Note: the PDK is modified. The flow below ran on IHP SG13G2 with a modified .lib file, in which the cells' delays, pin capacitances and power were randomly rescaled. The results are therefore not those of the original IHP SG13G2. The other PDK files (.lef, .gds, wire RC) are unchanged.

### src/rtl/spi_master_param_pkg.sv
// Shared definitions for the parametrised SPI master.
// Contents: FSM state encoding, the four SPI mode codes packed as
// {cpol, cpha}, and helpers that unpack a latched mode word.
package spi_master_param_pkg;

  typedef enum logic [1:0] {
    ST_IDLE  = 2'd0,
    ST_SETUP = 2'd1,
    ST_SHIFT = 2'd2,
    ST_HOLD  = 2'd3
  } state_e;

  // Mode codes are {cpol, cpha}
  localparam logic [1:0] MODE0 = 2'b00;
  localparam logic [1:0] MODE1 = 2'b01;
  localparam logic [1:0] MODE2 = 2'b10;
  localparam logic [1:0] MODE3 = 2'b11;

  function automatic logic mode_cpol(input logic [1:0] m);
    return (m == MODE2) || (m == MODE3);
  endfunction

  function automatic logic mode_cpha(input logic [1:0] m);
    return (m == MODE1) || (m == MODE3);
  endfunction

endpackage

### src/rtl/spi_master_param_clk_tick.sv
// Half-period tick generator for the SPI master.
// Ports:
//   clk      system clock
//   RST      asynchronous active-high reset
//   clear_i  restarts the count (asserted on frame accept)
//   tick_o   one-cycle pulse every CLK_DIV clock cycles after a clear
module spi_master_param_clk_tick
  import spi_master_param_pkg::*;
#(
  parameter int CLK_DIV = 4
) (
  input  logic clk,
  input  logic RST,
  input  logic clear_i,
  output logic tick_o
);

  localparam int CNT_W = $clog2(CLK_DIV + 1);
  localparam logic [CNT_W-1:0] LAST = CNT_W'(CLK_DIV - 1);

  logic [CNT_W-1:0] cnt_q, cnt_d;

  // Count 0..CLK_DIV-1 and wrap; a clear forces the first tick of a
  // frame to land exactly CLK_DIV cycles after the accept edge.
  always_comb begin
    cnt_d = cnt_q + 1'b1;
    if (clear_i || (cnt_q == LAST)) begin
      cnt_d = '0;
    end
  end

  always_ff @(posedge clk or posedge RST) begin
    if (RST) begin
      cnt_q <= '0;
    end else begin
      cnt_q <= cnt_d;
    end
  end

  assign tick_o = (cnt_q == LAST);

endmodule

### src/rtl/spi_master_param.sv
// Parametrised full-duplex SPI master (modes 0-3, NUM_CS selects).
// Ports:
//   clk, RST            clock, asynchronous active-high reset
//   tx_valid/tx_ready   one-word handshake; tx_ready only in IDLE
//   tx_data, tx_cs_sel  word and chip-select index, sampled at accept
//   cpol, cpha          SPI mode, sampled at accept
//   spi_cs              active-low chip selects
//   spi_clk, spi_data   SCLK and MOSI
//   spi_miso            MISO
//   rx_data, rx_valid   received word and its one-cycle strobe
//   busy                inverse of tx_ready
module spi_master_param
  import spi_master_param_pkg::*;
#(
  parameter int DATA_W    = 8,
  parameter int CLK_DIV   = 4,
  parameter int NUM_CS    = 1,
  parameter int CS_SETUP  = 1,
  parameter int CS_HOLD   = 1,
  parameter int LSB_FIRST = 0,
  localparam int CS_W     = (NUM_CS > 1) ? $clog2(NUM_CS) : 1
) (
  input  logic              clk,
  input  logic              RST,
  input  logic              tx_valid,
  output logic              tx_ready,
  input  logic [DATA_W-1:0] tx_data,
  input  logic [CS_W-1:0]   tx_cs_sel,
  input  logic              cpol,
  input  logic              cpha,
  output logic [NUM_CS-1:0] spi_cs,
  output logic              spi_clk,
  output logic              spi_data,
  input  logic              spi_miso,
  output logic [DATA_W-1:0] rx_data,
  output logic              rx_valid,
  output logic              busy
);

  localparam int BIT_W   = $clog2(2 * DATA_W + 1);
  localparam int DLY_MAX = (CS_SETUP > CS_HOLD) ? CS_SETUP : CS_HOLD;
  localparam int DLY_W   = $clog2(DLY_MAX + 1);
  localparam logic [BIT_W-1:0] LAST_EDGE  = BIT_W'(2 * DATA_W);
  localparam logic [DLY_W-1:0] SETUP_LAST = DLY_W'(CS_SETUP - 1);
  localparam logic [DLY_W-1:0] HOLD_LAST  = DLY_W'(CS_HOLD);

  state_e              state_q, state_d;
  logic [BIT_W-1:0]    edge_q, edge_d;
  logic [DLY_W-1:0]    dly_q, dly_d;
  logic [1:0]          mode_q, mode_d;
  logic [DATA_W-1:0]   txsh_q, txsh_d;
  logic [DATA_W-1:0]   rxsh_q, rxsh_d;
  logic [DATA_W-1:0]   rxdata_q, rxdata_d;
  logic                rxvalid_q, rxvalid_d;
  logic [NUM_CS-1:0]   cs_q, cs_d;
  logic                sclk_q, sclk_d;
  logic                mosi_q, mosi_d;
  logic [NUM_CS-1:0]   cs_sel_mask;
  logic [BIT_W-1:0]    cur_k;
  logic                edge_go;
  logic                accept;
  logic                tick;

  assign tx_ready = (state_q == ST_IDLE);
  assign busy     = ~tx_ready;
  assign accept   = tx_valid && tx_ready;

  spi_master_param_clk_tick #(
    .CLK_DIV (CLK_DIV)
  ) u_tick (
    .clk     (clk),
    .RST     (RST),
    .clear_i (accept),
    .tick_o  (tick)
  );

  // An out-of-range index matches no bit, so the frame runs deselected.
  always_comb begin
    cs_sel_mask = '1;
    for (int i = 0; i < NUM_CS; i++) begin
      if (tx_cs_sel == CS_W'(i)) begin
        cs_sel_mask[i] = 1'b0;
      end
    end
  end

  // Next-state logic. The tick that ends SETUP is also SCLK edge 1, and
  // HOLD waits CS_HOLD+1 ticks so CS rises one extra half-period after
  // the last edge. Edge actions are shared between SETUP and SHIFT.
  always_comb begin
    state_d   = state_q;
    edge_d    = edge_q;
    dly_d     = dly_q;
    mode_d    = mode_q;
    txsh_d    = txsh_q;
    rxsh_d    = rxsh_q;
    rxdata_d  = rxdata_q;
    rxvalid_d = 1'b0;
    cs_d      = cs_q;
    sclk_d    = sclk_q;
    mosi_d    = mosi_q;
    edge_go   = 1'b0;
    cur_k     = edge_q + 1'b1;

    case (state_q)
      ST_IDLE: begin
        if (tx_valid) begin
          state_d = ST_SETUP;
          dly_d   = '0;
          edge_d  = '0;
          mode_d  = {cpol, cpha};
          sclk_d  = cpol;
          txsh_d  = tx_data;
          mosi_d  = (LSB_FIRST != 0) ? tx_data[0] : tx_data[DATA_W-1];
          cs_d    = cs_sel_mask;
        end
      end
      ST_SETUP: begin
        if (tick) begin
          if (dly_q == SETUP_LAST) begin
            state_d = ST_SHIFT;
            cur_k   = BIT_W'(1);
            edge_go = 1'b1;
          end else begin
            dly_d = dly_q + 1'b1;
          end
        end
      end
      ST_SHIFT: begin
        if (tick) begin
          edge_go = 1'b1;
          if (cur_k == LAST_EDGE) begin
            state_d = ST_HOLD;
            dly_d   = '0;
          end
        end
      end
      ST_HOLD: begin
        if (tick) begin
          if (dly_q == HOLD_LAST) begin
            state_d   = ST_IDLE;
            cs_d      = '1;
            rxdata_d  = rxsh_q;
            rxvalid_d = 1'b1;
            sclk_d    = mode_cpol(mode_q);
          end else begin
            dly_d = dly_q + 1'b1;
          end
        end
      end
      default: state_d = ST_IDLE;
    endcase

    // Odd edges are leading. cpha=0 samples on leading and shifts on
    // trailing; cpha=1 does the reverse, skipping edge 1 because the
    // first bit is already on the line from accept.
    if (edge_go) begin
      edge_d = cur_k;
      sclk_d = ~sclk_q;
      if (mode_cpha(mode_q) ? ~cur_k[0] : cur_k[0]) begin
        rxsh_d = (LSB_FIRST != 0) ? {spi_miso, rxsh_q[DATA_W-1:1]}
                                  : {rxsh_q[DATA_W-2:0], spi_miso};
      end
      if (mode_cpha(mode_q) ? (cur_k[0] && (cur_k != BIT_W'(1)))
                            : (!cur_k[0] && (cur_k != LAST_EDGE))) begin
        if (LSB_FIRST != 0) begin
          txsh_d = txsh_q >> 1;
          mosi_d = txsh_q[1];
        end else begin
          txsh_d = txsh_q << 1;
          mosi_d = txsh_q[DATA_W-2];
        end
      end
    end
  end

  // State and datapath registers; reset drops any frame in flight.
  always_ff @(posedge clk or posedge RST) begin
    if (RST) begin
      state_q   <= ST_IDLE;
      edge_q    <= '0;
      dly_q     <= '0;
      mode_q    <= MODE0;
      txsh_q    <= '0;
      rxsh_q    <= '0;
      rxdata_q  <= '0;
      rxvalid_q <= 1'b0;
      cs_q      <= '1;
      sclk_q    <= 1'b0;
      mosi_q    <= 1'b0;
    end else begin
      state_q   <= state_d;
      edge_q    <= edge_d;
      dly_q     <= dly_d;
      mode_q    <= mode_d;
      txsh_q    <= txsh_d;
      rxsh_q    <= rxsh_d;
      rxdata_q  <= rxdata_d;
      rxvalid_q <= rxvalid_d;
      cs_q      <= cs_d;
      sclk_q    <= sclk_d;
      mosi_q    <= mosi_d;
    end
  end

  assign spi_cs   = cs_q;
  assign spi_clk  = sclk_q;
  assign spi_data = mosi_q;
  assign rx_data  = rxdata_q;
  assign rx_valid = rxvalid_q;

endmodule

### config.mk
export PLATFORM = ihp-sg13g2
export DESIGN_NAME = spi_master_param
export DESIGN_NICKNAME = d
export VERILOG_FILES = /design/src/rtl/spi_master_param_pkg.sv /design/src/rtl/spi_master_param_clk_tick.sv /design/src/rtl/spi_master_param.sv
export SDC_FILE = /design/constraint.sdc
export NUM_CORES = 1
export LEC_CHECK = 0
export ABC_AREA = 1
export BUFFER_PORTS_ARGS = -buffer_cell sg13g2_buf_4
export CAP_MARGIN = 5
export CORE_ASPECT_RATIO = 0.5
export CORE_UTILIZATION = 45
export CTS_CLUSTER_DIAMETER = 50
export DETAILED_ROUTE_END_ITERATION = 8
export LIB_FILES = /design/modified/sg13g2_stdcell_typ_1p20V_25C.lib
export MAX_ROUTING_LAYER = Metal4
export PLACE_DENSITY = 0.66
export SETUP_SLACK_MARGIN = 0.2
export SLEW_MARGIN = 0
export SYNTH_ARGS = -nofsm -noshare
export SYNTH_HDL_FRONTEND = slang
export SYNTH_SLANG_ARGS = --single-unit
### constraint.sdc
create_clock -name clk -period 1.6 [get_ports clk]
set_input_delay 0.16 -clock clk [delete_from_list [all_inputs] [get_ports clk]]
set_output_delay 0.16 -clock clk [all_outputs]
set_load 0.01 [all_outputs]
### ihp-sg13g2_excerpts/config.mk
# From ihp-sg13g2/config.mk (excerpt)
# A value set with ?= is a default, which the design's own settings replace.
export DONT_USE_CELLS += \
sg13g2_lgcp_1 \
sg13g2_sighold \
sg13g2_slgcp_1 \
sg13g2_dfrbp_2
export CORE_MARGIN ?= 17.5
export PLACE_DENSITY ?= 0.65
export MIN_ROUTING_LAYER    ?= Metal2
export MAX_ROUTING_LAYER    ?= Metal5
### ihp-sg13g2_excerpts/tech.lef
# From ihp-sg13g2/lef/sg13g2_tech.lef (excerpt)
LAYER Metal2
  TYPE ROUTING ;
  DIRECTION VERTICAL ;
  PITCH 0.48 ;
  WIDTH 0.20 ;
END Metal2
LAYER Metal3
  TYPE ROUTING ;
  DIRECTION HORIZONTAL ;
  PITCH 0.42 ;
  WIDTH 0.20 ;
END Metal3
LAYER Metal4
  TYPE ROUTING ;
  DIRECTION VERTICAL ;
  PITCH 0.48 ;
  WIDTH 0.20 ;
END Metal4
LAYER Metal5
  TYPE ROUTING ;
  DIRECTION HORIZONTAL ;
  PITCH 0.42 ;
  WIDTH 0.20 ;
END Metal5
# From ihp-sg13g2/lef/sg13g2_stdcell.lef (excerpt)
SITE CoreSite
  CLASS CORE ;
  SIZE 0.48 BY 3.78 ;
END CoreSite
### ihp-sg13g2_excerpts/setRC.tcl
# From ihp-sg13g2/setRC.tcl (excerpt)
# Resistance in kohm and capacitance in pF, per um of wire. Final timing uses extracted values instead.
set_layer_rc -layer Metal2 -resistance 2.53519E-03 -capacitance 1.69121E-04
set_layer_rc -layer Metal3 -resistance 1.54329E-03 -capacitance 1.82832E-04
set_layer_rc -layer Metal4 -resistance 6.31424E-04 -capacitance 1.66454E-04
set_layer_rc -layer Metal5 -resistance 6.84051E-04 -capacitance 8.57431E-05
set_wire_rc -signal -resistance 2.07259E-03 -capacitance 1.73072E-04
set_wire_rc -clock -resistance 2.48603E-03 -capacitance 1.44812E-04
### ihp-sg13g2_excerpts/modified/cells.lib
/* Modified .lib (not the original IHP SG13G2 values) */
/* An excerpt, not the whole library; the values are the modified ones that the flow read. It holds,
   for a selection of cell families, the type with the most total area after synthesis (run 1). Some
   cells of the worst setup path after synthesis (run 1) are included. Some of that path's arcs have
   their delay table, with only the index points near the path's slews and loads. Where several
   tables fit an arc's edges, the slowest sets its delay; tables that set no delay on this path are
   left out. Further tables are examples, with their first few index points only. Everything else is
   left out. */
/* /design/modified/sg13g2_stdcell_typ_1p20V_25C.lib (modified) */
library (sg13g2_stdcell_typ_1p20V_25C) {
  delay_model : table_lookup;
  capacitive_load_unit (1,pf);
  leakage_power_unit : "1pW";
  time_unit : "1ns";
  voltage_unit : "1V";
  nom_voltage : 1.2;
  power_lut_template (POWER_7x7ds1) {
    variable_1 : input_transition_time;
    variable_2 : total_output_net_capacitance;
  }
  lu_table_template (TIMING_DELAY_7x7ds1) {
    variable_1 : input_net_transition;
    variable_2 : total_output_net_capacitance;
  }
  power_lut_template (passive_POWER_7x1ds1) {
    variable_1 : input_transition_time;
  }
  cell (sg13g2_a21oi_1) {
    area : 9.072;
    cell_leakage_power : 167.136;
    pin (Y) {
      direction : "output";
      function : "!((A1*A2)+B1)";
      internal_power () {
        related_pin : "B1";
        rise_power (POWER_7x7ds1) {
          index_1 ("0.0186, 0.0966");
          index_2 ("0.001, 0.0234");
          values ( \
            "0.00189611, 0.00227442", \
            "0.00184585, 0.00206401" \
          );
        }
      }
    }
    pin (A1) {
      direction : "input";
      capacitance : 0.00253169;
      rise_capacitance : 0.00250817;
      fall_capacitance : 0.00255521;
    }
    pin (A2) {
      direction : "input";
      capacitance : 0.00256157;
      rise_capacitance : 0.00260049;
      fall_capacitance : 0.00252265;
    }
    pin (B1) {
      direction : "input";
      capacitance : 0.00241776;
      rise_capacitance : 0.00247699;
      fall_capacitance : 0.00235854;
    }
  }
  cell (sg13g2_a21oi_2) {
    area : 14.5152;
    pin (Y) {
      direction : "output";
      function : "!((A1*A2)+B1)";
      timing () {
        related_pin : "B1";
        timing_sense : negative_unate;
        timing_type : combinational;
        when : "(A1 * !A2)";
        cell_rise (TIMING_DELAY_7x7ds1) {
          index_1 ("0.0186, 0.0966");
          index_2 ("0.001, 0.0468");
          values ( \
            "0.0269335, 0.118723", \
            "0.0442564, 0.142331" \
          );
        }
      }
    }
    pin (A1) {
      direction : "input";
      capacitance : 0.00488295;
      rise_capacitance : 0.00483681;
      fall_capacitance : 0.00492909;
    }
    pin (A2) {
      direction : "input";
      capacitance : 0.00510744;
      rise_capacitance : 0.00518394;
      fall_capacitance : 0.00503093;
    }
    pin (B1) {
      direction : "input";
      capacitance : 0.00473769;
      rise_capacitance : 0.00485659;
      fall_capacitance : 0.00461879;
    }
  }
  cell (sg13g2_buf_1) {
    area : 7.2576;
    cell_leakage_power : 154.444;
    pin (X) {
      direction : "output";
      function : "A";
      timing () {
        related_pin : "A";
        timing_sense : positive_unate;
        timing_type : combinational;
        cell_rise (TIMING_DELAY_7x7ds1) {
          index_1 ("0.0186, 0.0966, 0.174");
          index_2 ("0.001, 0.0234, 0.039");
          values ( \
            "0.0506949, 0.117621, 0.162069", \
            "0.0846338, 0.152213, 0.196733", \
            "0.105864, 0.174195, 0.21863" \
          );
        }
      }
    }
    pin (A) {
      direction : "input";
      capacitance : 0.00169754;
      rise_capacitance : 0.00171955;
      fall_capacitance : 0.00167554;
    }
  }
  cell (sg13g2_dfrbpq_1) {
    area : 48.9888;
    cell_leakage_power : 464.57;
    pin (Q) {
      direction : "output";
      function : "IQ";
      timing () {
        related_pin : "CLK";
        timing_sense : non_unate;
        timing_type : rising_edge;
        cell_fall (TIMING_DELAY_7x7ds1) {
          index_1 ("0.0186, 0.0966");
          index_2 ("0.001, 0.0234, 0.039");
          values ( \
            "0.121885, 0.165203, 0.192547", \
            "0.151596, 0.195014, 0.222466" \
          );
        }
      }
    }
    pin (CLK) {
      direction : "input";
      capacitance : 0.0026035;
      rise_capacitance : 0.00279119;
      fall_capacitance : 0.00238453;
      internal_power () {
        rise_power (passive_POWER_7x1ds1) {
          index_1 ("0.0186, 0.0966, 0.174");
          values ( \
            "0.0112677, 0.0108737, 0.0109006" \
          );
        }
      }
    }
    pin (D) {
      direction : "input";
      capacitance : 0.00133444;
      rise_capacitance : 0.00132496;
      fall_capacitance : 0.00134394;
    }
    pin (RESET_B) {
      direction : "input";
      capacitance : 0.00478146;
      rise_capacitance : 0.00479079;
      fall_capacitance : 0.00477368;
    }
    ff (IQ,IQN) {
      clear : "RESET_B'";
      clocked_on : "CLK";
      next_state : "D";
    }
  }
  cell (sg13g2_inv_1) {
    area : 5.4432;
    cell_leakage_power : 122.226;
    pin (Y) {
      direction : "output";
      function : "!(A)";
    }
    pin (A) {
      direction : "input";
      capacitance : 0.00240866;
      rise_capacitance : 0.00245213;
      fall_capacitance : 0.0023652;
    }
  }
  cell (sg13g2_inv_2) {
    area : 7.2576;
    pin (Y) {
      direction : "output";
      function : "!(A)";
      timing () {
        related_pin : "A";
        timing_sense : negative_unate;
        timing_type : combinational;
        cell_fall (TIMING_DELAY_7x7ds1) {
          index_1 ("0.0186, 0.0966");
          index_2 ("0.001, 0.0468");
          values ( \
            "0.0110738, 0.0458668", \
            "0.0218996, 0.0750394" \
          );
        }
      }
    }
    pin (A) {
      direction : "input";
      capacitance : 0.0047669;
      rise_capacitance : 0.00485218;
      fall_capacitance : 0.00468161;
    }
  }
  cell (sg13g2_mux2_1) {
    area : 18.144;
    cell_leakage_power : 317.777;
    pin (X) {
      direction : "output";
      function : "(!S*A0)+(S*A1)";
      timing () {
        related_pin : "A0";
        timing_sense : positive_unate;
        timing_type : combinational;
        cell_rise (TIMING_DELAY_7x7ds1) {
          index_1 ("0.0186, 0.0966, 0.174");
          index_2 ("0.001, 0.0234, 0.039");
          values ( \
            "0.0590995, 0.111927, 0.145133", \
            "0.0856657, 0.138743, 0.172021", \
            "0.103744, 0.157489, 0.190874" \
          );
        }
      }
    }
    pin (A0) {
      direction : "input";
      capacitance : 0.00294738;
      rise_capacitance : 0.00299239;
      fall_capacitance : 0.00290236;
    }
    pin (A1) {
      direction : "input";
      capacitance : 0.00305769;
      rise_capacitance : 0.00310251;
      fall_capacitance : 0.00301286;
    }
    pin (S) {
      direction : "input";
      capacitance : 0.00535333;
      rise_capacitance : 0.00540239;
      fall_capacitance : 0.00530427;
    }
  }
  cell (sg13g2_nand2_1) {
    area : 7.2576;
    cell_leakage_power : 114.556;
    pin (Y) {
      direction : "output";
      function : "!(A*B)";
      timing () {
        related_pin : "A";
        timing_sense : negative_unate;
        timing_type : combinational;
        cell_fall (TIMING_DELAY_7x7ds1) {
          index_1 ("0.0186, 0.0966");
          index_2 ("0.001, 0.0234, 0.039");
          values ( \
            "0.0280388, 0.115452, 0.174731", \
            "0.049226, 0.154007, 0.214065" \
          );
        }
      }
      internal_power () {
        related_pin : "B";
        rise_power (POWER_7x7ds1) {
          index_1 ("0.0186, 0.0966, 0.174");
          index_2 ("0.001, 0.0234, 0.039");
          values ( \
            "0.00189897, 0.0020426, 0.00201857", \
            "0.00175046, 0.00191008, 0.00191514", \
            "0.00186371, 0.00185004, 0.00188617" \
          );
        }
      }
    }
    pin (A) {
      direction : "input";
      capacitance : 0.00282821;
      rise_capacitance : 0.00286909;
      fall_capacitance : 0.00278734;
    }
    pin (B) {
      direction : "input";
      capacitance : 0.00291856;
      rise_capacitance : 0.00303411;
      fall_capacitance : 0.002803;
    }
  }
  cell (sg13g2_nand2_2) {
    area : 10.8864;
    pin (Y) {
      direction : "output";
      function : "!(A*B)";
      timing () {
        related_pin : "B";
        timing_sense : negative_unate;
        timing_type : combinational;
        cell_rise (TIMING_DELAY_7x7ds1) {
          index_1 ("0.0186, 0.0966, 0.174");
          index_2 ("0.001, 0.0468");
          values ( \
            "0.0228898, 0.084002", \
            "0.0453586, 0.124159", \
            "0.0569154, 0.156283" \
          );
        }
      }
    }
    pin (A) {
      direction : "input";
      capacitance : 0.00547979;
      rise_capacitance : 0.00557054;
      fall_capacitance : 0.00538905;
    }
    pin (B) {
      direction : "input";
      capacitance : 0.00559887;
      rise_capacitance : 0.00583326;
      fall_capacitance : 0.00536447;
    }
  }
  cell (sg13g2_nor2_1) {
    area : 7.2576;
    cell_leakage_power : 82.9235;
    pin (Y) {
      direction : "output";
      function : "!(A+B)";
    }
    pin (A) {
      direction : "input";
      capacitance : 0.00218929;
      rise_capacitance : 0.00216877;
      fall_capacitance : 0.00220981;
    }
    pin (B) {
      direction : "input";
      capacitance : 0.00210172;
      rise_capacitance : 0.00215479;
      fall_capacitance : 0.00204864;
    }
  }
  cell (sg13g2_nor2_2) {
    area : 10.8864;
    pin (Y) {
      direction : "output";
      function : "!(A+B)";
      timing () {
        related_pin : "B";
        timing_sense : negative_unate;
        timing_type : combinational;
        cell_rise (TIMING_DELAY_7x7ds1) {
          index_1 ("0.0186, 0.0966, 0.174");
          index_2 ("0.001, 0.0234");
          values ( \
            "0.0316821, 0.101304", \
            "0.0526166, 0.135907", \
            "0.0633889, 0.164845" \
          );
        }
      }
    }
    pin (A) {
      direction : "input";
      capacitance : 0.00417839;
      rise_capacitance : 0.00414547;
      fall_capacitance : 0.00421131;
    }
    pin (B) {
      direction : "input";
      capacitance : 0.00403511;
      rise_capacitance : 0.00414081;
      fall_capacitance : 0.00392941;
    }
  }
  cell (sg13g2_o21ai_1) {
    area : 9.072;
    cell_leakage_power : 148.169;
    pin (Y) {
      direction : "output";
      function : "!((A1+A2)*B1)";
      timing () {
        related_pin : "A1";
        timing_sense : negative_unate;
        timing_type : combinational;
        cell_rise (TIMING_DELAY_7x7ds1) {
          index_1 ("0.0186, 0.0966");
          index_2 ("0.001, 0.0234");
          values ( \
            "0.0521364, 0.174429", \
            "0.0743717, 0.199705" \
          );
        }
      }
    }
    pin (A1) {
      direction : "input";
      capacitance : 0.00333783;
      rise_capacitance : 0.00342954;
      fall_capacitance : 0.00324613;
    }
    pin (A2) {
      direction : "input";
      capacitance : 0.00330719;
      rise_capacitance : 0.00349226;
      fall_capacitance : 0.00312212;
    }
    pin (B1) {
      direction : "input";
      capacitance : 0.00317753;
      rise_capacitance : 0.00326662;
      fall_capacitance : 0.00308844;
    }
  }
  cell (sg13g2_xnor2_1) {
    area : 14.5152;
    cell_leakage_power : 237.616;
    pin (Y) {
      direction : "output";
      function : "!(A^B)";
      timing () {
        related_pin : "A";
        timing_sense : non_unate;
        timing_type : combinational;
        cell_rise (TIMING_DELAY_7x7ds1) {
          index_1 ("0.0186, 0.0966");
          index_2 ("0.001, 0.0234");
          values ( \
            "0.0331816, 0.113713", \
            "0.0499821, 0.133336" \
          );
        }
      }
    }
    pin (A) {
      direction : "input";
      capacitance : 0.00590288;
      rise_capacitance : 0.00593773;
      fall_capacitance : 0.00586803;
    }
    pin (B) {
      direction : "input";
      capacitance : 0.00534273;
      rise_capacitance : 0.00536509;
      fall_capacitance : 0.00532036;
    }
  }
}
The following results are with the modified .lib, not the original.
=== After elaboration in Yosys (flattened, before gate mapping) ===
Cells that the tools add are included.

* Logic and storage cells: 108
* Output and inout port bits: 14
* Register bits: 41

* $add $sub $neg: 3
* Reductions and logical operators: 20
* Mux-type cells: 50
* Bitwise logic cells: 3
* Equal/unequal tests: 20

{| class="wikitable"
|+ Operators with widths
! cell !! count
|-
| $mux 8 || 4
|-
| $mux 5 || 6
|-
| $mux 1 || 27
|-
| $mux 2 || 7
|-
| $ne 2x2->1 const B || 7
|-
| $eq 2x2->1 const B || 4
|-
| $pmux 2 s4 || 1
|-
| $reduce_and 4->1 || 2
|-
| $reduce_and 7->1 || 1
|-
| $ne 3x3->1 const B || 2
|-
| $pmux 1 s2 || 3
|-
| $reduce_and 2->1 || 3
|-
| $reduce_bool 2->1 || 3
|-
| $add 5x1->5 const B || 1
|-
| $eq 5x5->1 const B || 1
|-
| $ne 5x1->1 const B || 1
|-
| $ne 5x5->1 const B || 1
|-
| $reduce_and 5->1 || 1
|-
| $eq 2x1->1 const B || 2
|-
| $pmux 1 s4 || 1
|-
| $add 3x1->3 const B || 1
|-
| $eq 3x2->1 const B || 1
|-
| $logic_and 1x1->1 || 3
|-
| $logic_or 1x1->1 || 3
|-
| other kinds (8) || 10
|}

=== Logic depth before layout (Yosys ltp) ===
Gate-level depths: netlist (run 1).

* Word-level depth: 9
* Gate-level depth with buffers: 13

=== Hierarchy ===
Synthesis (run 1) repeated with hierarchy kept, for this count alone.

* Cell total of the unflattened synthesis: 249
* Area, all modules: 3,663.0 um^2

{| class="wikitable"
|+ By module, submodules not included
! module !! times used !! cells each !! area each (um^2) !! sequential area each (um^2)
|-
| spi_master_param || 1 || 235 || 3,427.2 || 1,812.6
|-
| spi_master_param_clk_tick || 1 || 14 || 235.9 || 147.0
|}

=== Least setup slack after synthesis (run 1) ===
Ideal clock, no wire load.

* Path type: reg-to-reg
* From: reg state_q[1]
* To: reg mosi_q (netlist: spi_data)
* Required time: 1.507 ns
* Stages on the path, launching flop included: 12
* Slack: 0.737 ns
* Path buffers: 0
* Arrival: 0.770 ns
* Period minus slack after synthesis: 0.863 ns
* Cells stage by stage: dfrbpq_1 > nand2b_2 > nor2_2 > nand2_2 > nand2_2 > inv_2 > a21oi_2 > inv_2 > a21oi_2 > nand2_1 > nand2_1 > nand2_1

* Longest elaborated chain between the ends: 7
* Elaborated cells between the ends (all ways): 14
* Classes of those cells: eq/ne: 4; mux: 6; reduce/logical: 4

{| class="wikitable"
|+ Ends and longest elaborated chain
! item !! RTL line !! source
|-
| start: declaration || spi_master_param.sv:47 || <nowiki>state_e state_q, state_d;</nowiki>
|-
| start signal: assignment || spi_master_param.sv:192 || <nowiki>state_q <= state_d;</nowiki>
|-
| $eq 2x1->1 || spi_master_param.sv:105 || <nowiki>case (state_q)</nowiki>
|-
| $mux 5 || spi_master_param.sv:105 ||
|-
| $ne 5x5->1 (tied with other cells) || spi_master_param.sv:165 || <nowiki>: (!cur_k[0] && (cur_k != LAST_EDGE))) begin</nowiki>
|-
| $logic_and 1x1->1 (on tied branches) || spi_master_param.sv:165, spi_master_param.sv:164 ||
|-
| $mux 1 (2 in series) || spi_master_param.sv:164 || <nowiki>if (mode_cpha(mode_q) ? (cur_k[0] && (cur_k != BIT_W'(1)))</nowiki>
|-
| $mux 1 * || spi_master_param.sv:157 || <nowiki>if (edge_go) begin</nowiki>
|-
| end signal: assignment || spi_master_param.sv:202 || <nowiki>mosi_q <= mosi_d;</nowiki>
|-
| end: declaration || spi_master_param.sv:57 || <nowiki>logic mosi_q, mosi_d;</nowiki>
|}

Mark *: on every way between the ends. The rest lies on a longest branch, timed or not.
A chain may end at the register's enable or synchronous reset.

=== Final worst setup path (run 1) ===
* From: reg edge_q[0]
* To: reg txsh_q[1]

* Longest elaborated chain between the ends: 9
* Elaborated cells between the ends (all ways): 12
* Classes of those cells: add/sub: 1; eq/ne: 2; mux: 6; reduce/logical: 3

{| class="wikitable"
|+ Ends and longest elaborated chain
! item !! RTL line !! source
|-
| start: declaration || spi_master_param.sv:48 || <nowiki>logic [BIT_W-1:0] edge_q, edge_d;</nowiki>
|-
| start signal: assignment || spi_master_param.sv:193 || <nowiki>edge_q <= edge_d;</nowiki>
|-
| $add 5x1->5 * || spi_master_param.sv:103 || <nowiki>cur_k = edge_q + 1'b1;</nowiki>
|-
| $mux 5 || spi_master_param.sv:120 || <nowiki>if (dly_q == SETUP_LAST) begin</nowiki>
|-
| $mux 5 || spi_master_param.sv:119 || <nowiki>if (tick) begin</nowiki>
|-
| $mux 5 * || spi_master_param.sv:105 ||
|-
| $ne 5x5->1 (tied with other cells) || spi_master_param.sv:165 ||
|-
| $logic_and 1x1->1 (on tied branches) || spi_master_param.sv:165, spi_master_param.sv:164 ||
|-
| $mux 1 * || spi_master_param.sv:164 ||
|-
| $mux 8 * || spi_master_param.sv:164 ||
|-
| $mux 8 * || spi_master_param.sv:157 ||
|-
| end signal: assignment || spi_master_param.sv:196 || <nowiki>txsh_q <= txsh_d;</nowiki>
|-
| end: declaration || spi_master_param.sv:51 || <nowiki>logic [DATA_W-1:0] txsh_q, txsh_d;</nowiki>
|}

Marks and branches as above.

=== Use of the excerpt's cells after synthesis (run 1) ===
{| class="wikitable"
|+ Cells by type
! cell !! count !! area (um^2)
|-
| dfrbpq_1 || 40 || 1,959.6
|-
| a21oi_1 || 38 || 344.7
|-
| nand2_1 || 41 || 297.6
|-
| inv_1 || 53 || 288.5
|-
| nor2_1 || 29 || 210.5
|-
| o21ai_1 || 8 || 72.6
|-
| a21oi_2 || 4 || 58.1
|-
| xnor2_1 || 4 || 58.1
|-
| nand2_2 || 3 || 32.7
|-
| nor2_2 || 3 || 32.7
|-
| inv_2 || 3 || 21.8
|-
| mux2_1 || 1 || 18.1
|-
| buf_1 || 2 || 14.5
|-
| types not in the excerpt (8) || 22 || 226.6
|-
| total || 251 || 3,635.9
|}

=== Slew, load and delay along the worst setup path after synthesis (run 1) ===
Ideal clock, no wire load.

* Path type: reg-to-reg
* Launch clock arrival: 0.0000 ns

{| class="wikitable"
|+ Arc by arc
! cell !! arc !! edge in and out !! slew at the input (ns) !! fanout !! output load (pF) !! cell delay (ns) !! arrival at the output (ns)
|-
| dfrbpq_1 || CLK -> Q || rise -> fall || 0.0000 || 5 || 0.0121 || 0.1363 || 0.1363
|-
| nand2b_2 || A_N -> Y || fall -> fall || 0.0367 || 3 || 0.0096 || 0.1047 || 0.2410
|-
| nor2_2 || B -> Y || fall -> rise || 0.0434 || 2 || 0.0081 || 0.0617 || 0.3028
|-
| nand2_2 || A -> Y || rise -> fall || 0.0563 || 7 || 0.0214 || 0.0812 || 0.3839
|-
| nand2_2 || B -> Y || fall -> rise || 0.0739 || 6 || 0.0184 || 0.0667 || 0.4507
|-
| inv_2 || A -> Y || rise -> fall || 0.0553 || 2 || 0.0092 || 0.0240 || 0.4747
|-
| a21oi_2 || B1 -> Y || fall -> rise || 0.0170 || 9 || 0.0282 || 0.0811 || 0.5558
|-
| inv_2 || A -> Y || rise -> fall || 0.0947 || 1 || 0.0046 || 0.0258 || 0.5816
|-
| a21oi_2 || B1 -> Y || fall -> rise || 0.0170 || 8 || 0.0222 || 0.0691 || 0.6506
|-
| nand2_1 || A -> Y || rise -> fall || 0.0781 || 1 || 0.0028 || 0.0523 || 0.7029
|-
| nand2_1 || B -> Y || fall -> rise || 0.0371 || 1 || 0.0029 || 0.0356 || 0.7385
|-
| nand2_1 || A -> Y || rise -> fall || 0.0268 || 1 || 0.0013 || 0.0316 || 0.7701
|}

* Arrival: 0.7701 ns
* Required time: 1.5067 ns
* Slack: 0.7366 ns

The following results are with the modified .lib, not the original.
==> results of run 1 <==
[power by group through the flow]
stage / clock, mW / sequential, mW / combinational [mW]
3_5_place_dp: 0 / 2.12 / 1.00
3_3_place_gp: 0 / 2.11 / 0.990
2_1_floorplan: 0 / 2.11 / 0.639
4_1_cts: 0.393 / 2.10 / 1.01
6_report: 0.375 / 2.10 / 0.999
5_1_grt: 0.435 / 2.14 / 1.17
[layer usage]
layer / share of wire / track usage / vias to the layer above
Metal1: - / - / 903
Metal2: 0.52 / 0.127 / 726
Metal3: 0.47 / 0.0961 / 16
Metal4: 0.011 / 0 / 0
Metal5: 0 / - / -
[worst min-delay path: cells and delay by family]
family | cells | cell delay (ns)
buffers and inverters | 2 | 0.08
AO/OA/AOI/OAI | 1 | 0.04
[state kept, by name (all words and copies together), names as in the netlist]
signal / count
spi_cs: 1
txsh_q: 7
u_tick.cnt_q: 3
state_q: 2
rxsh_q: 8
mode_q: 2
edge_q: 5
spi_clk: 1
dly_q: 1
rx_valid: 1
spi_data: 1
rx_data: 8
[path summary, 6_finish.rpt]
path	start	to	cells past startpoint
min reg2reg	rxsh_q[4]	rxsh_q[5]	2
max	edge_q[0]	txsh_q[1]	9
min	cpol	mode_q[1]	3
max reg2reg	edge_q[0]	txsh_q[1]	9
min in group asynchronous	RST	edge_q[0]	2
max in group asynchronous	RST	state_q[1]	4
[per-stage QoR]
stage	hold WS, ns	utilization	instance area, um2
floorplan	0.198	-	3640
global placement	0.204	0.536	4110
detailed placement	0.207	0.536	4110
CTS	0.0671	0.553	4240
global route	0.0521	0.553	4240
finish	0.0811	0.553	4240
[cell usage after synthesis, types with 3 or more instances]
library cell | n | share of area
sg13g2_a21oi_1 | 38 | 0.095
sg13g2_a21oi_2 | 4 | 0.016
sg13g2_a22oi_1 | 5 | 0.015
sg13g2_dfrbpq_1 | 40 | 0.54
sg13g2_inv_1 | 53 | 0.079
sg13g2_inv_2 | 3 | 0.0060
sg13g2_nand2_1 | 41 | 0.082
sg13g2_nand2_2 | 3 | 0.0090
sg13g2_nor2_1 | 29 | 0.058
sg13g2_nor2_2 | 3 | 0.0090
sg13g2_nor2b_1 | 11 | 0.027
sg13g2_o21ai_1 | 8 | 0.020
sg13g2_xnor2_1 | 4 | 0.016
[placed cells by master, fill, tap and decap left out, drive strengths merged]
master / count
a21oi: 42
a22oi: 5
buf: 49
dfrbpq: 40
inv: 56
mux2: 1
nand2: 44
nand2b: 1
nand3: 1
nor2: 32
nor2b: 11
nor3: 2
o21ai: 8
xnor2: 4
xor2: 1
[logic make-up after synthesis]
kind of cell           Yosys count  share of synthesized area
flip-flops                      40                      0.539
AO/OA/AOI/OAI                   55                      0.146
XOR/XNOR                         5                     0.0200
buffers and inverters           59                     0.0918
AND/OR/NAND/NOR                 91                      0.199
multiplexers                     1                    0.00499
[final cells by class]
cell class,instances,area share
sequential,40,0.463
timing repair buffer,40,0.116
inverter,56,0.0732
clock buffer,9,0.0308
multi-input combinational,152,0.317
==> run_summary.xml, run 1 <==
<?xml version="1.0" encoding="UTF-8"?>
<metrics>
  <group name="run_status">
    <metric name="run_status" unit="">finished, final reports clean</metric>
  </group>
  <group name="power_and_ir_drop">
    <metric name="total_switching_power" unit="mW">0.915</metric>
    <metric name="pwr-share-comb" unit="">0.287</metric>
    <metric name="p_leak" unit="nW">358</metric>
    <metric name="worst_ir_drop_vdd" unit="mV">13.9</metric>
    <metric name="pwrdens" unit="nW/um2">821</metric>
    <metric name="netSwitchingFraction" unit="">0.263</metric>
    <metric name="clock_power_share" unit="">0.108</metric>
    <metric name="power_frac_seq" unit="">0.605</metric>
    <metric name="power_report.internal_total" unit="mW">2.56</metric>
    <metric name="power.total" unit="mW">3.48</metric>
  </group>
  <group name="clocking">
    <metric name="clock_path_buffers" unit="">2</metric>
    <metric name="htree_levels" unit="">3</metric>
    <metric name="path_clk_slew" unit="ns">0.04</metric>
    <metric name="clk_latency" unit="ns">0.22</metric>
    <metric name="cts.root.buffer_cell" unit="">sg13g2_buf_4</metric>
    <metric name="postCtsSetupBuffers" unit="">0</metric>
    <metric name="cts_inserted_buffers" unit="">9</metric>
    <metric name="hold_buffers" unit="">0</metric>
    <metric name="cts_tree" unit="">built</metric>
    <metric name="post_cts.resized_instances" unit="">0</metric>
    <metric name="clock_sink_count" unit="">40</metric>
  </group>
  <group name="placed_design">
    <metric name="routabilityCongestion" unit="">0.575</metric>
    <metric name="port-buffer-count" unit="">28</metric>
    <metric name="pre_cts_ws" unit="ns">0.544</metric>
    <metric name="placed_cells_incl_taps" unit="">288</metric>
    <metric name="detailed_placement_wirelength_estimate" unit="um">4340</metric>
  </group>
  <group name="cells_and_area">
    <metric name="final.fill_count" unit="">456</metric>
    <metric name="syn2layout_area_growth" unit="%">16.5</metric>
    <metric name="area_taken_by_multi_input_logic_gates" unit="um2">1340</metric>
    <metric name="layout.cells.non_filler" unit="">297</metric>
    <metric name="sequential_cell_area" unit="um2">1960</metric>
    <metric name="final_layout_size_suffix_gt1_frac" unit="">0.175</metric>
    <metric name="antenna-diode-count" unit="">0</metric>
    <metric name="layout.nets" unit="">314</metric>
  </group>
  <group name="critical_path">
    <metric name="r2r_slack" unit="ns">0.52</metric>
    <metric name="worst_setup_path_start_kind" unit="">flop</metric>
    <metric name="end_kind" unit="">flop</metric>
    <metric name="cpLargestDelayFamily" unit="">simple AND/OR/NAND/NOR gates</metric>
    <metric name="path_buf_inv" unit="">1</metric>
    <metric name="path_cells" unit="">nand2_1 -&gt; nor3_1 -&gt; xnor2_1 -&gt; nand3_1 -&gt; a21oi_1 -&gt; inv_1 -&gt; a21oi_2 -&gt; nand2_1 -&gt; nand2_1</metric>
    <metric name="path_class" unit="">flop to flop</metric>
    <metric name="crit_fanout" unit="">8</metric>
    <metric name="critical-path-top-cell-by-count" unit="">sg13g2_nand2_1</metric>
    <metric name="timing.critical_path.slowest_stage_cell" unit="">sg13g2_dfrbpq_1</metric>
    <metric name="cp.arrival" unit="ns">1.21</metric>
    <metric name="max_stage_delay" unit="ns">0.20</metric>
    <metric name="cp.required" unit="ns">1.73</metric>
  </group>
  <group name="grt">
    <metric name="grt_pass1_vias" unit="">1748</metric>
    <metric name="grt_overflow_total" unit="">0</metric>
    <metric name="gr-usage-all-layers" unit="">0.0766</metric>
    <metric name="grt_start_max_net_pins" unit="">9</metric>
    <metric name="grt_pass1_wl" unit="um">9890</metric>
    <metric name="initial_antenna_violation_count" unit="">0</metric>
  </group>
  <group name="sta">
    <metric name="final_min_period_over_clock_period" unit="">0.676</metric>
    <metric name="timing_worst_slew_pin_value" unit="ns">0.283</metric>
    <metric name="slew_headroom" unit="">0.887</metric>
    <metric name="setup_slack" unit="ns">0.518</metric>
    <metric name="final_hold_viol_count" unit="">0</metric>
    <metric name="fanout_violations" unit="">0</metric>
    <metric name="maximum_clock_frequency" unit="MHz">924</metric>
    <metric name="clock-skew-final" unit="ns">0.00416</metric>
    <metric name="finalSetupViolCount" unit="">0</metric>
    <metric name="grt_setup_unrepaired" unit="">no</metric>
    <metric name="slew_viol_final" unit="">0</metric>
    <metric name="final.setup.tns" unit="ns">0</metric>
    <metric name="shortest_clock_period_the_worst_path_allows_after_layout" unit="ns">1.08</metric>
  </group>
  <group name="drt">
    <metric name="via_per_inst" unit="">5.54</metric>
    <metric name="dr.first_iter.drc_count" unit="">113</metric>
    <metric name="vias" unit="">1645</metric>
    <metric name="detail_route.first_pass.iterations" unit="">4</metric>
    <metric name="metal4_length" unit="um">64</metric>
    <metric name="route.detailed.drc" unit="">0</metric>
    <metric name="wl_metal2" unit="um">2980</metric>
    <metric name="routedWlPerCell" unit="um">19.2</metric>
    <metric name="postRouteWirelength" unit="um">5720</metric>
    <metric name="ant_nets" unit="">0</metric>
    <metric name="wl_metal3" unit="um">2670</metric>
  </group>
  <group name="run">
    <metric name="cap_viol_max_count" unit="">0</metric>
  </group>
  <group name="min_path">
    <metric name="min_path_type" unit="">input pin to flop</metric>
  </group>
  <group name="floorplanning">
    <metric name="placement_rows" unit="">16</metric>
    <metric name="floorplan.initialDensity" unit="">0.474</metric>
    <metric name="dieHeight" unit="um">98.6</metric>
    <metric name="core" unit="um2">7660</metric>
    <metric name="tapCellCount" unit="">0</metric>
    <metric name="die-width" unit="um">162</metric>
    <metric name="die_area" unit="um2">16000</metric>
    <metric name="io-pin-count" unit="">29</metric>
  </group>
  <group name="synthesis">
    <metric name="synth.cell_area" unit="um2">3640</metric>
    <metric name="post_synth.cell_area_avg" unit="um2">14.5</metric>
    <metric name="synth.yosys.warnings" unit="">1</metric>
    <metric name="synth_cells" unit="">251</metric>
    <metric name="synth.distinct_cells" unit="">21</metric>
    <metric name="synth.net_count" unit="">266</metric>
    <metric name="yosysSeqAreaShare" unit="">0.539</metric>
    <metric name="yosys_most_used_dff" unit="">sg13g2_dfrbpq_1</metric>
    <metric name="synth.ff_latch_count" unit="">40</metric>
  </group>
</metrics>
No activity file was read; power rests on OpenSTA's default activity.
==> run 2, diff against run 1 <==
==> constraint.sdc (replaced) <==
create_clock -name clk -period 1.15 [get_ports clk]
set_input_delay 0.115 -clock clk [delete_from_list [all_inputs] [get_ports clk]]
set_output_delay 0.115 -clock clk [all_outputs]
set_load 0.01 [all_outputs]
The following results are with the modified .lib, not the original.
==> run 2 against run 1 <==
Effect of this change: worst hold slack got worse by 0.046 ns; highest routed layer unchanged; critical path depth unchanged; final area rose by 8.4%; clock power increased by 38%.
==> run_summary.xml, run 2 (synthesis gave the netlist of run 1 again) <==
<?xml version="1.0" encoding="UTF-8"?>
<metrics>
  <group name="clocking">
    <metric name="cts_inserted_buffers" unit="">9</metric>
    <metric name="clock_sink_count" unit="">40</metric>
    <metric name="clock_path_buffers" unit="">2</metric>
    <metric name="path_clk_slew" unit="ns">0.04</metric>
    <metric name="htree_levels" unit="">3</metric>
    <metric name="clk_latency" unit="ns">0.22</metric>
    <metric name="cts.root.buffer_cell" unit="">sg13g2_buf_4</metric>
    <metric name="cts_tree" unit="">built</metric>
  </group>
  <group name="drt">
    <metric name="postRouteWirelength" unit="um">6180</metric>
    <metric name="metal4_length" unit="um">98</metric>
    <metric name="ant_nets" unit="">0</metric>
    <metric name="wl_metal2" unit="um">3380</metric>
    <metric name="route.detailed.drc" unit="">0</metric>
    <metric name="routedWlPerCell" unit="um">19.1</metric>
    <metric name="vias" unit="">1746</metric>
    <metric name="wl_metal3" unit="um">2700</metric>
    <metric name="dr.first_iter.drc_count" unit="">74</metric>
    <metric name="detail_route.first_pass.iterations" unit="">4</metric>
    <metric name="via_per_inst" unit="">5.41</metric>
  </group>
  <group name="run_status">
    <metric name="run_status" unit="">finished, final reports clean</metric>
  </group>
  <group name="sta">
    <metric name="shortest_clock_period_the_worst_path_allows_after_layout" unit="ns">0.975</metric>
    <metric name="timing_worst_slew_pin_value" unit="ns">0.240</metric>
    <metric name="maximum_clock_frequency" unit="MHz">1030</metric>
    <metric name="final_min_period_over_clock_period" unit="">0.847</metric>
    <metric name="finalSetupViolCount" unit="">0</metric>
    <metric name="fanout_violations" unit="">0</metric>
    <metric name="final.setup.tns" unit="ns">0</metric>
    <metric name="grt_setup_unrepaired" unit="">yes</metric>
    <metric name="clock-skew-final" unit="ns">0.00478</metric>
    <metric name="slew_viol_final" unit="">0</metric>
    <metric name="timing.hold.ws" unit="ns">0.0349</metric>
    <metric name="setup_slack" unit="ns">0.175</metric>
    <metric name="slew_headroom" unit="">0.904</metric>
    <metric name="final_hold_viol_count" unit="">0</metric>
  </group>
  <group name="floorplanning">
    <metric name="die-width" unit="um">162</metric>
    <metric name="floorplan.initialDensity" unit="">0.474</metric>
    <metric name="tapCellCount" unit="">0</metric>
    <metric name="dieHeight" unit="um">98.6</metric>
    <metric name="placement_rows" unit="">16</metric>
    <metric name="die_area" unit="um2">16000</metric>
    <metric name="core" unit="um2">7660</metric>
    <metric name="io-pin-count" unit="">29</metric>
  </group>
  <group name="grt">
    <metric name="grt_pass1_vias" unit="">1740</metric>
    <metric name="initial_antenna_violation_count" unit="">0</metric>
    <metric name="gr-usage-all-layers" unit="">0.0783</metric>
    <metric name="grt_start_max_net_pins" unit="">9</metric>
    <metric name="grt_pass1_wl" unit="um">10100</metric>
    <metric name="grt_overflow_total" unit="">0</metric>
  </group>
  <group name="cells_and_area">
    <metric name="syn2layout_area_growth" unit="%">26.3</metric>
    <metric name="mostFrequentLayoutCells" unit="">sg13g2_inv_1, sg13g2_dfrbpq_1, sg13g2_buf_4</metric>
    <metric name="finish.instance_area" unit="um2">4590</metric>
    <metric name="final_layout_size_suffix_gt1_frac" unit="">0.263</metric>
    <metric name="antenna-diode-count" unit="">0</metric>
    <metric name="final.fill_count" unit="">415</metric>
    <metric name="final_common_cell" unit="">sg13g2_inv_1</metric>
    <metric name="layout.nets" unit="">340</metric>
  </group>
  <group name="power_and_ir_drop">
    <metric name="p_leak" unit="nW">337</metric>
    <metric name="power.total" unit="mW">5.11</metric>
    <metric name="worst_ir_drop_vdd" unit="mV">9.98</metric>
    <metric name="pwrdens" unit="nW/um2">1110</metric>
  </group>
  <group name="placed_design">
    <metric name="pre_cts_ws" unit="ns">0.0873</metric>
    <metric name="detailed_placement_wirelength_estimate" unit="um">4470</metric>
    <metric name="routabilityCongestion" unit="">0.592</metric>
    <metric name="postPlaceCellArea" unit="um2">4120</metric>
    <metric name="port-buffer-count" unit="">28</metric>
  </group>
  <group name="critical_path">
    <metric name="worst_setup_path_start_kind" unit="">flop</metric>
    <metric name="crit_fanout" unit="">7</metric>
    <metric name="critical-path-top-cell-by-count" unit="">sg13g2_nand2_1</metric>
    <metric name="path_cells" unit="">nand2_2 -&gt; nor3_2 -&gt; xnor2_1 -&gt; nand3_1 -&gt; a21oi_1 -&gt; inv_2 -&gt; a21oi_2 -&gt; nand2_1 -&gt; nand2_1</metric>
    <metric name="cp.arrival" unit="ns">1.10</metric>
    <metric name="max_stage_delay" unit="ns">0.19</metric>
    <metric name="end_kind" unit="">flop</metric>
    <metric name="cpLargestDelayFamily" unit="">simple AND/OR/NAND/NOR gates</metric>
    <metric name="path_buf_inv" unit="">1</metric>
    <metric name="cp.required" unit="ns">1.28</metric>
    <metric name="path_class" unit="">flop to flop</metric>
    <metric name="timing.critical_path.slowest_stage_cell" unit="">sg13g2_dfrbpq_1</metric>
  </group>
  <group name="run">
    <metric name="cap_viol_max_count" unit="">0</metric>
  </group>
  <group name="min_path">
    <metric name="min_path_type" unit="">input pin to flop</metric>
  </group>
</metrics>
[run 2: report_power, final]
part	switching [mW]	internal, mW
logic	0.895	0.748
clock network	0.285	0.232
registers	0.196	2.75
total	1.38	3.73
[run 2: cell type report]
class	instances	area, um2	area share
clock buffer	9	131	0.0284
inverter	56	316	0.0687
multi-input combinational	152	1430	0.311
sequential	40	1960	0.427
timing repair buffer	66	753	0.164
[run 2: worst paths after layout]
path,start,end,slack [ns],cells past startpoint
max in group asynchronous,RST,edge_q[3],0.74,3
min in group asynchronous,RST,rx_valid,0.11,2
max reg2reg,edge_q[0],txsh_q[4],0.18,9
min reg2reg,rxsh_q[3],rxsh_q[4],0.21,2
max,edge_q[0],txsh_q[4],0.18,9
min,cpol,mode_q[1],0.03,3
[run 2: per-layer routing]
| layer | part of all wire | track usage |
|---|---|---|
| Metal5 | 0 | - |
| Metal4 | 0.016 | 0 |
| Metal3 | 0.44 | 0.0895 |
| Metal2 | 0.55 | 0.141 |
[run 2: worst min-delay path, cell delays in order]
cell	delay, ns
sg13g2_buf_4	0.06
sg13g2_inv_1	0.02
sg13g2_a21oi_1	0.03
[run 2: through the flow]
| step | std cells | utilization |
|---|---|---|
| global route | 323 | 0.599 |
| global placement | 290 | 0.538 |
| CTS | 305 | 0.566 |
| floorplan | 251 | - |
| detailed placement | 290 | 0.538 |
| finish | 323 | 0.599 |
[run 2: what timing repair did]
item | CTS | global route
hold buffers | 0 | 0
gates resized for setup | 9 | 27
setup buffers | 6 | 18
endpoints found under the setup margin | 13 | 24
pin swaps | 4 | 12
==> run 3, diff against run 2 <==
==> constraint.sdc (replaced) <==
create_clock -name clk -period 1.02 [get_ports clk]
set_input_delay 0.102 -clock clk [delete_from_list [all_inputs] [get_ports clk]]
set_output_delay 0.102 -clock clk [all_outputs]
set_load 0.01 [all_outputs]
The following results are with the modified .lib, not the original.
==> run 3 against run 2 <==
Effect of this change: sequential power rose by 12%; worst hold slack got worse by 0.011 ns; routed wire length rose by 9.6%; via count rose by 4.8%; global-route usage rose by 0.46 points; clock-buffer cell count rose by 7; critical path depth rose by 2; clock power rose by 30%; final cell count rose by 8.7%; utilization rose by 4.4 points; largest power group unchanged; highest routed layer unchanged.
==> run_summary.xml, run 3 (synthesis gave the netlist of run 1 again) <==
<?xml version="1.0" encoding="UTF-8"?>
<metrics>
  <group name="clocking">
    <metric name="cts.root.buffer_cell" unit="">sg13g2_buf_4</metric>
    <metric name="cts_tree" unit="">built</metric>
    <metric name="cts_inserted_buffers" unit="">9</metric>
    <metric name="clock_path_buffers" unit="">2</metric>
    <metric name="clk_latency" unit="ns">0.22</metric>
    <metric name="htree_levels" unit="">3</metric>
    <metric name="path_clk_slew" unit="ns">0.05</metric>
    <metric name="clock_sink_count" unit="">40</metric>
  </group>
  <group name="cells_and_area">
    <metric name="layout.core_utilization" unit="">0.643</metric>
    <metric name="final.fill_count" unit="">403</metric>
    <metric name="antenna-diode-count" unit="">0</metric>
    <metric name="area_taken_by_multi_input_logic_gates" unit="um2">1530</metric>
    <metric name="layout.cells.non_filler" unit="">351</metric>
    <metric name="layout.nets" unit="">361</metric>
    <metric name="finish.instance_area" unit="um2">4930</metric>
    <metric name="sequential_cell_area" unit="um2">1970</metric>
    <metric name="final_layout_size_suffix_gt1_frac" unit="">0.339</metric>
    <metric name="syn2layout_area_growth" unit="%">35.6</metric>
    <metric name="mostFrequentLayoutCells" unit="">sg13g2_buf_1, sg13g2_inv_1, sg13g2_buf_4</metric>
    <metric name="final_common_cell" unit="">sg13g2_buf_1</metric>
  </group>
  <group name="floorplanning">
    <metric name="die-width" unit="um">162</metric>
    <metric name="floorplan.initialDensity" unit="">0.474</metric>
    <metric name="placement_rows" unit="">16</metric>
    <metric name="io-pin-count" unit="">29</metric>
    <metric name="core" unit="um2">7660</metric>
    <metric name="dieHeight" unit="um">98.6</metric>
    <metric name="tapCellCount" unit="">0</metric>
    <metric name="die_area" unit="um2">16000</metric>
  </group>
  <group name="critical_path">
    <metric name="crit_fanout" unit="">7</metric>
    <metric name="timing.critical_path.from" unit="">u_tick.cnt_q[1]</metric>
    <metric name="end_kind" unit="">flop</metric>
    <metric name="path_class" unit="">flop to flop</metric>
    <metric name="timing.critical_path.slowest_stage_cell" unit="">sg13g2_dfrbpq_2</metric>
    <metric name="reg2reg_from" unit="">u_tick.cnt_q[1]</metric>
    <metric name="cp.required" unit="ns">1.15</metric>
    <metric name="worst_setup_path_start_kind" unit="">flop</metric>
    <metric name="path_cells" unit="">nand2_2 -&gt; nor2_2 -&gt; buf_1 -&gt; a21oi_2 -&gt; buf_1 -&gt; inv_2 -&gt; a21oi_2 -&gt; buf_2 -&gt; a21oi_2 -&gt; nand2_1 -&gt; nand2_1</metric>
    <metric name="cp.arrival" unit="ns">1.12</metric>
    <metric name="critical-path-top-cell-by-count" unit="">sg13g2_a21oi_2</metric>
    <metric name="max_stage_delay" unit="ns">0.16</metric>
  </group>
  <group name="drt">
    <metric name="postRouteWirelength" unit="um">6770</metric>
    <metric name="dr.first_iter.drc_count" unit="">135</metric>
    <metric name="vias" unit="">1830</metric>
    <metric name="detail_route.first_pass.iterations" unit="">4</metric>
    <metric name="ant_nets" unit="">0</metric>
    <metric name="routedWlPerCell" unit="um">19.3</metric>
    <metric name="route.detailed.drc" unit="">0</metric>
    <metric name="via_per_inst" unit="">5.21</metric>
  </group>
  <group name="sta">
    <metric name="fanout_violations" unit="">0</metric>
    <metric name="grt_setup_unrepaired" unit="">yes</metric>
    <metric name="maximum_clock_frequency" unit="MHz">1000</metric>
    <metric name="timing_worst_slew_pin_value" unit="ns">0.229</metric>
    <metric name="final_hold_viol_count" unit="">0</metric>
    <metric name="final_min_period_over_clock_period" unit="">0.977</metric>
    <metric name="timing.hold.ws" unit="ns">0.0238</metric>
    <metric name="setup_slack" unit="ns">0.0232</metric>
    <metric name="slew_viol_final" unit="">0</metric>
    <metric name="clock-skew-final" unit="ns">0.0108</metric>
    <metric name="shortest_clock_period_the_worst_path_allows_after_layout" unit="ns">0.997</metric>
    <metric name="slew_headroom" unit="">0.909</metric>
    <metric name="finalSetupViolCount" unit="">0</metric>
  </group>
  <group name="grt">
    <metric name="gr-usage-all-layers" unit="">0.0829</metric>
    <metric name="grt_start_max_net_pins" unit="">9</metric>
    <metric name="grt_pass1_vias" unit="">1837</metric>
    <metric name="grt_overflow_total" unit="">0</metric>
    <metric name="initial_antenna_violation_count" unit="">0</metric>
    <metric name="grt_pass1_wl" unit="um">10900</metric>
  </group>
  <group name="placed_design">
    <metric name="placed_cells_incl_taps" unit="">291</metric>
    <metric name="detailed_placement_wirelength_estimate" unit="um">4510</metric>
    <metric name="pre_cts_ws" unit="ns">0.0339</metric>
    <metric name="postPlaceCellArea" unit="um2">4140</metric>
    <metric name="port-buffer-count" unit="">28</metric>
    <metric name="routabilityCongestion" unit="">0.589</metric>
  </group>
  <group name="run">
    <metric name="cap_viol_max_count" unit="">0</metric>
  </group>
  <group name="min_path">
    <metric name="min_path_type" unit="">input pin to flop</metric>
    <metric name="hold_path.startpoint" unit="">cpha</metric>
  </group>
  <group name="power_and_ir_drop">
    <metric name="p_leak" unit="nW">307</metric>
    <metric name="worst_ir_drop_vdd" unit="mV">17.0</metric>
    <metric name="pwrdens" unit="nW/um2">1230</metric>
  </group>
  <group name="run_status">
    <metric name="run_status" unit="">finished, final reports clean</metric>
  </group>
</metrics>
[run 3: cell types whose count changed in the layout (fill, tap and decap cells not counted), sizes merged]
cell / delta
buf: +28
[run 3: critical path: cells and delay by family, from the launching register on]
kind | cells | cell delay (ns)
AOI/OAI and AO/OA | 3 | 0.21
buffers and inverters | 4 | 0.29
DFF | 1 | 0.16
and+or+nand+nor | 4 | 0.23
[run 3: worst paths after layout]
kind	end	slack, ns	depth (start not counted)
max in group asynchronous	txsh_q[4]	0.61	3
setup / recovery	txsh_q[5]	0.02	11
min in group asynchronous	rx_data[7]	0.12	2
setup reg to reg	txsh_q[5]	0.02	11
hold / removal	mode_q[0]	0.02	3
hold reg to reg	spi_cs	0.22	2
[run 3: final cells by class]
class	instances	share of cell area
clock buffers	16	0.0368
inverters	56	0.0651
flip-flops and latches	40	0.399
repair buffers	87	0.189
multi-input cells	152	0.310
[run 3: metal layers]
layer   vias up  routed length [um]  share of wire  GRT usage
Metal4        0                 217          0.032    0.00119
Metal5        -                   0              0          -
Metal2      786                3850           0.57      0.156
Metal1     1002                   -              -          -
Metal3       42                2710           0.40     0.0891
[run 3: power by group]
| part | total (mW) | internal (mW) | switching (mW) |
|---|---|---|---|
| combinational | 2.09 | 0.949 | 1.14 |
| clock | 0.670 | 0.324 | 0.345 |
| sequential | 3.31 | 3.10 | 0.211 |
| total | 6.07 | 4.38 | 1.69 |
[run 3: repair_timing]
action | in CTS | in global routing
hold buffers | 0 | 0
pin swaps | 30 | 17
setup buffers | 31 | 13
resized for setup | 39 | 29
setup endpoints to repair | 33 | 38
[run 3: per-stage QoR]
step                setup TNS (ns)  power [mW]
finish                           0        6.07
detailed placement               0        4.91
floorplan                        0        4.32
global placement                 0        4.86
global route                -0.268        6.49
CTS                              0        5.89
